$ cat src/rtl/control_sequencer.sv
// -----------------------------------------------------------------------------
// control_sequencer
//   T-state microcode sequencer that drives the datapath control word. It
//   replaces hand-set control lines with four operating states: MANUAL
//   (control word taken from manual_ctrl), STEP (one T-state per step_btn
//   press), RUN (one T-state every DIV clocks) and HALTED (left only by reset).
//
// Ports
//   clk, rst_n    system clock, asynchronous active-low reset
//   mode          00 MANUAL, 01 STEP, 10 RUN, 11 treated as STEP
//   step_btn      debounced, synchronous step request level
//   manual_ctrl   control word used while in MANUAL
//   opcode        current instruction opcode
//   flag_c/flag_z ALU carry / zero flags
//   rom_addr      microcode address {flag_c, flag_z, opcode, step_idx}
//   rom_data      microcode word, combinational from rom_addr
//   ctrl          control word to the datapath
//   tick          one-cycle latch enable for datapath registers
//   step_idx      current T-state
//   halted        high while in HALTED
// -----------------------------------------------------------------------------
module control_sequencer #(
  parameter int OPC_W   = 4,
  parameter int CTRL_W  = 16,
  parameter int STEPS   = 5,
  parameter int STEP_W  = 3,
  parameter int DIV     = 50000000,
  parameter int HLT_BIT = 15,
  parameter int END_BIT = 14
) (
  input  logic                      clk,
  input  logic                      rst_n,
  input  logic [1:0]                mode,
  input  logic                      step_btn,
  input  logic [CTRL_W-1:0]         manual_ctrl,
  input  logic [OPC_W-1:0]          opcode,
  input  logic                      flag_c,
  input  logic                      flag_z,
  output logic [2+OPC_W+STEP_W-1:0] rom_addr,
  input  logic [CTRL_W-1:0]         rom_data,
  output logic [CTRL_W-1:0]         ctrl,
  output logic                      tick,
  output logic [STEP_W-1:0]         step_idx,
  output logic                      halted
);

  localparam int DIV_W = (DIV > 2) ? $clog2(DIV) : 1;

  typedef enum logic [1:0] {
    ST_MANUAL = 2'd0,
    ST_STEP   = 2'd1,
    ST_RUN    = 2'd2,
    ST_HALTED = 2'd3
  } state_t;

  state_t             state_reg;
  state_t             mode_state;
  logic               tick_reg;
  logic               halted_reg;
  logic               btn_q;
  logic [STEP_W-1:0]  step_reg;
  logic [DIV_W-1:0]   div_reg;

  logic               btn_rise;
  logic               div_done;
  logic               seq_active;
  logic               halt_now;
  logic               last_step;

  // Requested state for the mode switches; the reserved encoding acts as STEP.
  always_comb begin
    mode_state = ST_STEP;
    case (mode)
      2'b00:   mode_state = ST_MANUAL;
      2'b10:   mode_state = ST_RUN;
      default: mode_state = ST_STEP;
    endcase
  end

  // Control word source depends only on the current state, so it is stable
  // for the whole cycle in which the datapath latches it.
  always_comb begin
    ctrl = '0;
    case (state_reg)
      ST_MANUAL:        ctrl = manual_ctrl;
      ST_STEP, ST_RUN:  ctrl = rom_data;
      default:          ctrl = '0;
    endcase
  end

  assign rom_addr   = {flag_c, flag_z, opcode, step_reg};
  assign btn_rise   = step_btn & ~btn_q;
  assign div_done   = (div_reg == DIV_W'(DIV - 1));
  assign seq_active = (state_reg == ST_STEP) || (state_reg == ST_RUN);
  assign halt_now   = tick_reg && seq_active && ctrl[HLT_BIT];
  assign last_step  = (step_reg == STEP_W'(STEPS - 1));

  always_ff @(posedge clk or negedge rst_n) begin
    if (!rst_n) begin
      state_reg  <= ST_MANUAL;
      step_reg   <= '0;
      tick_reg   <= 1'b0;
      halted_reg <= 1'b0;
      div_reg    <= '0;
      btn_q      <= 1'b0;
    end else begin
      // Edge detector always tracks the button so a level held across a
      // state change never produces a spurious tick.
      btn_q <= step_btn;

      if (state_reg == ST_HALTED) begin
        tick_reg <= 1'b0;
        div_reg  <= '0;
      end else if (halt_now) begin
        // HLT wins over END and over any tick that would start this cycle.
        state_reg  <= ST_HALTED;
        halted_reg <= 1'b1;
        step_reg   <= '0;
        tick_reg   <= 1'b0;
        div_reg    <= '0;
      end else begin
        state_reg <= mode_state;

        // T-state advance uses the state that produced this tick, even if
        // mode is changing at the same edge. MANUAL ticks consume no T-state.
        if (tick_reg && seq_active) begin
          if (ctrl[END_BIT] || last_step) begin
            step_reg <= '0;
          end else begin
            step_reg <= step_reg + STEP_W'(1);
          end
        end

        if (state_reg == ST_RUN) begin
          if (div_done) begin
            div_reg  <= '0;
            tick_reg <= 1'b1;
          end else begin
            div_reg  <= div_reg + DIV_W'(1);
            tick_reg <= 1'b0;
          end
        end else begin
          // Divider held at zero outside RUN, so RUN entry starts a full period.
          div_reg  <= '0;
          tick_reg <= btn_rise;
        end
      end
    end
  end

  assign tick     = tick_reg;
  assign step_idx = step_reg;
  assign halted   = halted_reg;

endmodule

$ cat config.mk
export PLATFORM = asap7
export DESIGN_NAME = control_sequencer
export DESIGN_NICKNAME = d
export VERILOG_FILES = /design/src/rtl/control_sequencer.sv
export SDC_FILE = /design/constraint.sdc
export NUM_CORES = 1
export LEC_CHECK = 0
export BUFFER_PORTS_ARGS = -buffer_cell BUFx2_ASAP7_75t_R
export CAP_MARGIN = 20
export CORE_MARGIN = 1
export CORE_UTILIZATION = 34
export CORNER = BC
export CTS_BUF_LIST = BUFx8_ASAP7_75t_R BUFx16f_ASAP7_75t_R
export CTS_CLUSTER_DIAMETER = 30
export CTS_CLUSTER_SIZE = 28
export DETAILED_ROUTE_END_ITERATION = 16
export PLACE_DENSITY_LB_ADDON = 0.12
export SLEW_MARGIN = 20
export SYNTH_ARGS = -nofsm -noshare
export SYNTH_HDL_FRONTEND = slang
export SYNTH_SLANG_ARGS = --single-unit
$ cat constraint.sdc
# times in ps, capacitances in fF
create_clock -name clk -period 420 [get_ports clk]
set_clock_uncertainty 20 [all_clocks]
set_input_delay 21 -clock clk [delete_from_list [all_inputs] [get_ports clk]]
set_output_delay 21 -clock clk [all_outputs]
set_load 10 [all_outputs]
==> results of run 1 <==
==> metrics by stage <==
stage	setup WS, ps	cells	cell area (um^2)	hold WS [ps]	total power [uW]
after floorplan	170	254	32.3	-15.9	430
after global placement	151	367	37.4	3.85	486
after detailed placement	151	367	37.4	3.95	487
after CTS	150	388	39.5	1.01	601
after global routing	139	388	39.5	1.67	619
final	149	388	39.5	-1.43	596
==> cell usage in the layout (no fill, tap or decap) <==
cell         count
AND2x2          25
AND3x1          19
AND3x2           1
AND4x1           2
AO21x1          23
AO221x1          1
AO22x1          17
AOI221x1         1
BUFx2           73
BUFx3            1
BUFx8            6
DFFASRHQNx1     34
INVx1           12
INVx2            1
NAND2x1         17
NAND3x1          1
NOR2x1           1
OA211x2          2
OA21x2           2
OAI21x1          6
OR2x2            9
OR2x4            1
OR3x1            4
OR3x4            4
OR4x1            5
OR4x2            3
OR5x1            6
TIEHIx1         34
XNOR2x2          2
XOR2x2           5
==> worst max-delay path: stages (launching register included) <==
cell and delay (ps):
DFFASRHQNx1 80, INVx1 16, BUFx3 26, AND2x2 21, OA21x2 27, AND2x2 34
AND3x2 27
==> per-layer routing <==
metal	track usage, %	vias up	part of all wire (%)
M5	2.57	0	7.8
M6	0	0	0
M1	-	932	-
M7	0	-	0
M4	2.30	75	6.4
M3	12.3	115	47
M2	12.9	1306	39
==> cell type report <==
cell class,instances,area share [%]
Multi-Input combinational cell,157,40.7
Tap cell,70,5.16
Inverter,11,1.22
Clock inverter,2,0.258
Tie cell,34,3.76
Timing Repair Buffer,74,13.7
Clock buffer,6,2.65
Sequential cell,34,32.6
==> timing repair <==
item                                   CTS  global route
setup buffers                            0             0
hold buffers                            13             0
endpoints found under the hold margin   39             0
==> logic make-up (layout without fill, tap and decap cells) <==
| family | Yosys count | after routing | synth area share (%) |
|---|---|---|---|
| XOR/XNOR | 7 | 7 | 3.64 |
| flip-flops | 34 | 34 | 41.7 |
| AO/OA/AOI/OAI | 52 | 52 | 18.6 |
| AND/OR/NAND/NOR | 98 | 98 | 29.9 |
| other | 1 | 34 | 0.142 |
| buffers and inverters | 29 | 93 | 6.04 |
==> power breakdown <==
group / total (uW) / switching (uW) / leakage [uW] / internal, uW
combinational: 361 / 231 / 0.0146 / 130
sequential: 126 / 26.9 / 0.00354 / 99.3
clock: 109 / 43.5 / 0.000962 / 65.7
total: 596 / 301 / 0.0191 / 295
==> path summary, 6_finish.rpt <==
check / slack (ps) / endpoint
worst max-delay path: 149 / div_reg[23]
worst min-delay path: -1 / div_reg[13]
worst max register to register: 149 / div_reg[23]
worst min register to register: 26 / halted
max in group asynchronous: 331 / btn_q
min in group clk: 2 / btn_q
==> results.cfg, run 1 <==
[setup_path]
arrival_ps = 274
setup.worst_path.class = register to register
critPathLaunch = state_reg[1]
r2r-start = state_reg[1]
required_ps = 423
timing.critical_path.to_type = register
path_max_fanout = 21
start_kind = register
reg2reg_depth = 6

[synth]
yosysMostFrequentCell = DFFASRHQNx1
ys_ff_latch = 34
syn_area_per_cell_um2 = 0.140
async_flop_share_pct = 100
synthDominantCellAreaShare_pct = 41.7
syn_inst = 221
ys_seq_area_share_pct = 41.7
yosysWarnings = 1
synth_common_cells = DFFASRHQNx1 (34), AND2x2 (25), AO21x1 (23)
synth_top_cell_by_area = DFFASRHQNx1
syn_area_um2 = 30.9
ys.flop_type = DFFASRHQNx1
ys_types = 28
synth_top_cells_by_area = DFFASRHQNx1 (42%), AO22x1 (7.2%), AND2x2 (7.1%), AO21x1 (6.5%), AND3x1 (5.4%)

[floorplan]
core_um2 = 89.8
rows = 35
initial_core_util_pct = 34.4
die_area_um2 = 133
io_pins = 73
die_w_um = 11.5
die_h_um = 11.5

[route]
viasPerCell = 6.26
dr_wl_m4_um = 41
route.detailed.drc = 0
wl_m3_um = 300
vias = 2428
firstDrtPassIters = 2
wl_per_cell_um = 1.65
wirelength_m2_um = 248
wirelength_um = 641
first_iter_violations = 64
ant_nets = 0

[sta]
maxSlewViolCount = 0
setup-tns-final_ps = 0
fin_crit_sh_pct = 64.5
final.min_clock_period_ps = 271
holdWs_ps = -1.43
hold_viol = 2
relSlewSlack_pct = 68.7
setup_viol = 0
tightest_slew_ps = 100
fmax_ghz = 3.69
rsz0062_at_grt = no

[clock_network]
path_clk_slew_ps = 11
cts_tree = done
clockRootBuffer = BUFx8
cts.sinks = 34
ctsResizeCount = 0
cts_buffer_depth = 2
cts_inserted_buffers = 5
htreeDepth = 2
clk_latency_ps = 36

[place]
io_buffer_count = 60
dpl.hpwl_um = 481
gp_congestion = 0.535

[grt]
grtUsageTotal_pct = 6.14
gr-total-overflow = 0
grt_pass1_wl_um = 1080
grt_max_degree = 25
grt_pass1_vias = 2449

[outcome]
violations = hold timing
outcome = finished with violations

[layout]
syn_to_final_growth_pct = 28.0
final-seq-area_um2 = 12.9
final_core_util_pct = 44.0
n_antenna_cell = 0
fin_nets = 360
multiInputGateArea_um2 = 16.1
largest_reg_flops = 26
fill_cells = 496
drive_gt1_share_pct = 42.5

[power_and_ir_drop]
peakVddDrop_mv = 4.57
power.leakage_uw = 0.0191
p_per_area_mw_per_mm2 = 15100

[run]
cap_violations = 0

[worst_hold_path]
worst_hold_path_type = input pin to async pin
(Power assumes the default switching activity.)
==> inputs of run 2 (changes only) <==
--- a/config.mk
+++ b/config.mk
@@ -5,6 +5,7 @@
 export SDC_FILE = /design/constraint.sdc
 export NUM_CORES = 1
 export LEC_CHECK = 0
+export ABC_AREA = 1
 export BUFFER_PORTS_ARGS = -buffer_cell BUFx2_ASAP7_75t_R
 export CAP_MARGIN = 20
 export CORE_MARGIN = 1
==> constraint.sdc (replaced) <==
# times in ps, capacitances in fF
create_clock -name clk -period 253 [get_ports clk]
set_clock_uncertainty 20 [all_clocks]
set_input_delay 12.65 -clock clk [delete_from_list [all_inputs] [get_ports clk]]
set_output_delay 12.65 -clock clk [all_outputs]
set_load 10 [all_outputs]
==> results.cfg, run 2 <==
[sta]
setup-tns-final_ps = 0
setup_viol = 0
relSlewSlack_pct = 64.7
tightest_slew_ps = 113
maxSlewViolCount = 0
fmax_ghz = 4.35
fin_crit_sh_pct = 90.9
rsz0062_at_grt = no
holdWs_ps = -1.20
final.min_clock_period_ps = 230
hold_viol = 6

[setup_path]
path_max_fanout = 18
arrival_ps = 197
start_kind = register
reg2reg_depth = 8
required_ps = 220
setup.worst_path.class = register to output port
critPathLaunch = state_reg[0]
regToRegSetupSlack_ps = 32
timing.critical_path.to_type = output port
r2r-start = div_reg[15]

[floorplan]
rows = 37
initial_core_util_pct = 34.7
io_pins = 73
core_um2 = 100
die_h_um = 12.1
die_w_um = 12.1
die_area_um2 = 147

[place]
place_area_um2 = 42.2
gp_congestion = 0.511
dpl.hpwl_um = 552
dp.cells = 428
io_buffer_count = 60

[synth]
synthDominantCellAreaShare_pct = 37.0
async_flop_share_pct = 100
synth_xor_xnor_area_share_pct = 4.14
ys.flop_type = DFFASRHQNx1
synth-adder-area-share_pct = 0
ys_ff_latch = 34
syn_inst = 270
ys_types = 26
synth_top_cell_by_area = DFFASRHQNx1
synth_comb_area_leader = simple AND/OR/NAND/NOR gates
ys_seq_area_share_pct = 37.0
synth_common_cells = NOR2x1 (45), NAND2x1 (44), DFFASRHQNx1 (34)
syn_area_um2 = 34.8
yosysMostFrequentCell = NOR2x1
yosysWarnings = 1
syn_area_per_cell_um2 = 0.129
synth_compound_area_share_pct = 17.0
synth-simple-area-share_pct = 33.8
synth_top_cells_by_area = DFFASRHQNx1 (37%), NOR2x1 (11%), NAND2x1 (11%), AO22x1 (6.0%), AOI21x1 (4.4%)

[layout]
syn_to_final_growth_pct = 28.0
fin_nets = 422
mostFrequentLayoutCells = BUFx2 (78), NOR2x1 (45), NAND2x1 (44)
fill_cells = 560
fin_area_um2 = 44.6
final_core_util_pct = 44.4
fin_cells = 454
n_antenna_cell = 0
drive_gt1_share_pct = 32.4
largest_reg_flops = 26
final_common_cell = BUFx2

[route]
first_iter_violations = 37
wirelength_um = 692
viasPerCell = 5.66
firstDrtPassIters = 2
wl_per_cell_um = 1.52
vias = 2569
ant_nets = 0
route.detailed.drc = 0

[power_and_ir_drop]
p_per_area_mw_per_mm2 = 21700
power.leakage_uw = 0.0210
peakVddDrop_mv = 9.43

[clock_network]
clk_latency_ps = 36
ctsResizeCount = 0
path_clk_slew_ps = 12
htreeDepth = 2
cts_inserted_buffers = 5
cts_buffer_depth = 2
cts.sinks = 34
clockRootBuffer = BUFx8
cts_tree = done

[outcome]
violations = hold timing
outcome = finished with violations

[worst_hold_path]
worst_hold_path_type = input pin to async pin

[grt]
grt_max_degree = 35
gr-total-overflow = 0
grt_pass1_wl_um = 1160
grt_pass1_vias = 2512
grtUsageTotal_pct = 5.89

[run]
cap_violations = 0
-- run 2: what timing repair did --
action                                 4_1_cts  5_1_grt
hold buffers                                18        0
setup buffers                                0        0
endpoints found under the hold margin       41        0
-- run 2: path summary, 6_finish.rpt --
path,end
max in group asynchronous,tick
max,ctrl[15]
min in group clk,step_idx[2]
min reg2reg,halted
min,div_reg[18]
max reg2reg,div_reg[24]
-- run 2: where the power goes --
part           switching [uW]  leakage (uW)  internal (uW)
clock network            73.7      0.000843           93.2
logic                     429        0.0167            193
registers                22.7       0.00352            156
-- run 2: layer usage --
layer	share of wire [%]	wire length, um	global-route usage (%)
M2	40	275	12.8
M4	7.5	52	2.10
M7	0	0	0
M5	6.6	46	2.08
M3	46	318	11.8
M6	0	0	0.0853
-- run 2: cells by family after synthesis --
group | count (synthesis)
AND/OR/NAND/NOR | 126
XOR/XNOR | 9
flip-flops | 34
AO/OA/AOI/OAI | 51
buffers and inverters | 49
other | 1
-- run 2: final cells by class --
type                       instances  area, um^2  area share, %
clock buffer                       5       0.875           1.96
clock inverter                     3       0.160          0.360
inverter                          33        1.57           3.53
multi-input combinational        186        19.1           42.9
sequential                        34        12.9           28.9
tap                               74        2.16           4.84
tie                               34        1.49           3.34
timing repair buffer              85        6.30           14.1
-- run 2: critical path: stages, from the launching register on --
cell and delay [ps]:
DFFASRHQNx1 56, XOR2x2 41, AO22x1 33, BUFx2 29
-- run 2: through the flow --
stage	hold slack [ps]	power (uW)	setup WS (ps)
6_report	-1.20	967	23.1
5_1_grt	1.99	1000	15.4
4_1_cts	0.0231	976	21.1
3_5_place_dp	-4.22	787	33.1
3_3_place_gp	-4.43	786	35.9
2_1_floorplan	-24.3	691	35.4
==> inputs of run 3 (changes only) <==
--- a/config.mk
+++ b/config.mk
@@ -9,7 +9,7 @@
 export BUFFER_PORTS_ARGS = -buffer_cell BUFx2_ASAP7_75t_R
 export CAP_MARGIN = 20
 export CORE_MARGIN = 1
-export CORE_UTILIZATION = 34
+export CORE_UTILIZATION = 45
 export CORNER = BC
 export CTS_BUF_LIST = BUFx8_ASAP7_75t_R BUFx16f_ASAP7_75t_R
 export CTS_CLUSTER_DIAMETER = 30
==> results.cfg, run 3 (synthesis gave the netlist of run 2 again) <==
[floorplan]
io_pins = 73
initial_core_util_pct = 46.1
core_um2 = 75.6
rows = 32
die_w_um = 10.8
die_h_um = 10.8
die_area_um2 = 117

[power_and_ir_drop]
power_switching_uw = 528
switching_share_pct = 54.3
p_per_area_mw_per_mm2 = 21900
pwr-share-comb_pct = 64.0
p_seq_share_pct = 18.3
power.leakage_uw = 0.0212
pwr-share-clk_pct = 17.7
p_int_uw = 444
peakVddDrop_mv = 7.18

[clock_network]
cts_tree = done
clk_latency_ps = 37
path_clk_slew_ps = 11
clockRootBuffer = BUFx8
htreeDepth = 2
cts_buffer_depth = 2
ctsResizeCount = 0
cts.sinks = 34
cts_inserted_buffers = 5

[grt]
grtUsageTotal_pct = 7.11
gr-total-overflow = 0
grt_max_degree = 35
grt_pass1_wl_um = 1060
grt_pass1_vias = 2457

[layout]
syn_to_final_growth_pct = 27.7
drive_gt1_share_pct = 33.0
mostFrequentLayoutCells = BUFx2 (80), NOR2x1 (45), NAND2x1 (44)
final_common_cell = BUFx2
fin_cells = 446
fin_nets = 424
largest_reg_flops = 26
n_antenna_cell = 0

[sta]
setup_viol = 0
maxSlewViolCount = 0
relSlewSlack_pct = 65.6
fmax_ghz = 4.35
setup-tns-final_ps = 0
hold_viol = 0
tightest_slew_ps = 110
fin_crit_sh_pct = 91.0
final.min_clock_period_ps = 230
rsz0062_at_grt = no

[route]
viasPerCell = 5.85
wirelength_m2_um = 246
wl_per_cell_um = 1.48
route.detailed.drc = 0
ant_nets = 0
first_iter_violations = 25
vias = 2608
dr_wl_m4_um = 53
firstDrtPassIters = 2
wirelength_um = 662
wl_m3_um = 317

[setup_path]
timing.critical_path.to_type = output port
arrival_ps = 197
start_kind = register
required_ps = 220
path_max_fanout = 18
setup.worst_path.class = register to output port

[run]
cap_violations = 0

[place]
io_buffer_count = 60
dp.cells = 418
dpl.hpwl_um = 527
gp_congestion = 0.534

[outcome]
outcome = finished clean

[worst_hold_path]
worst_hold_path_type = input pin to register
run 3: cell types whose count changed in the layout (fill, tap and decap cells not counted), sizes merged:
| cell | delta |
|---|---|
| BUF | +2 |
run 3: area by class of cell:
class,instances,area (um^2)
Fill cell,450,31.1
Inverter,33,1.57
Tie cell,34,1.49
Clock inverter,3,0.204
Multi-Input combinational cell,186,19.1
Tap cell,64,1.87
Sequential cell,34,12.9
Timing Repair Buffer,87,6.44
Clock buffer,5,0.875
run 3: through the flow:
step | hold slack [ps] | total power (uW) | util [%] | worst slack, ps | cell area (um^2)
after floorplan | -24.3 | 691 | - | 35.4 | 36.3
after global placement | -4.57 | 783 | 55.5 | 38.5 | 41.9
after detailed placement | -4.65 | 784 | 55.5 | 35.7 | 41.9
after CTS | 3.83 | 979 | 58.8 | 21.6 | 44.5
after global routing | 5.50 | 1000 | 58.8 | 17.5 | 44.5
final | 5.07 | 972 | 58.8 | 22.9 | 44.5
run 3: path summary, 6_finish.rpt:
check / startpoint / endpoint / slack (ps) / depth (start not counted)
worst max register to register: div_reg[15] / div_reg[23] / 34 / 8
worst min register to register: halted / halted / 18 / 1
min in group asynchronous: rst_n / div_reg[18] / 9 / 4
max in group asynchronous: rst_n / step_idx[1] / 182 / 4
worst max-delay path: state_reg[0] / ctrl[15] / 23 / 3
worst min-delay path: step_btn / btn_q / 5 / 5
run 3: worst max-delay path, cell delays in order, from the launching register on:
cell and delay (ps):
DFFASRHQNx1 56, XOR2x2 41, AO22x1 33, BUFx2 29
run 3: power by group through the flow:
stage | Combinational (uW) | Sequential (uW) | Clock, uW
after floorplan | 508 | 183 | 0
after global placement | 602 | 181 | 0
after detailed placement | 602 | 182 | 0
after CTS | 625 | 179 | 176
after global routing | 643 | 180 | 180
final | 622 | 178 | 172
run 3: routing by layer:
| layer | share of wire (%) | vias up | GRT usage [%] |
|---|---|---|---|
| M7 | 0 | - | 0 |
| M6 | 0 | 0 | 0.0573 |
| M5 | 6.6 | 2 | 2.30 |
| M4 | 8.0 | 56 | 2.32 |
| M3 | 48 | 110 | 14.5 |
| M2 | 37 | 1399 | 15.5 |
| M1 | - | 1041 | - |
run 3: what timing repair did:
item	4_1_cts	5_1_grt
hold buffers	20	0
setup buffers	0	0
endpoints found under the hold margin	41	0
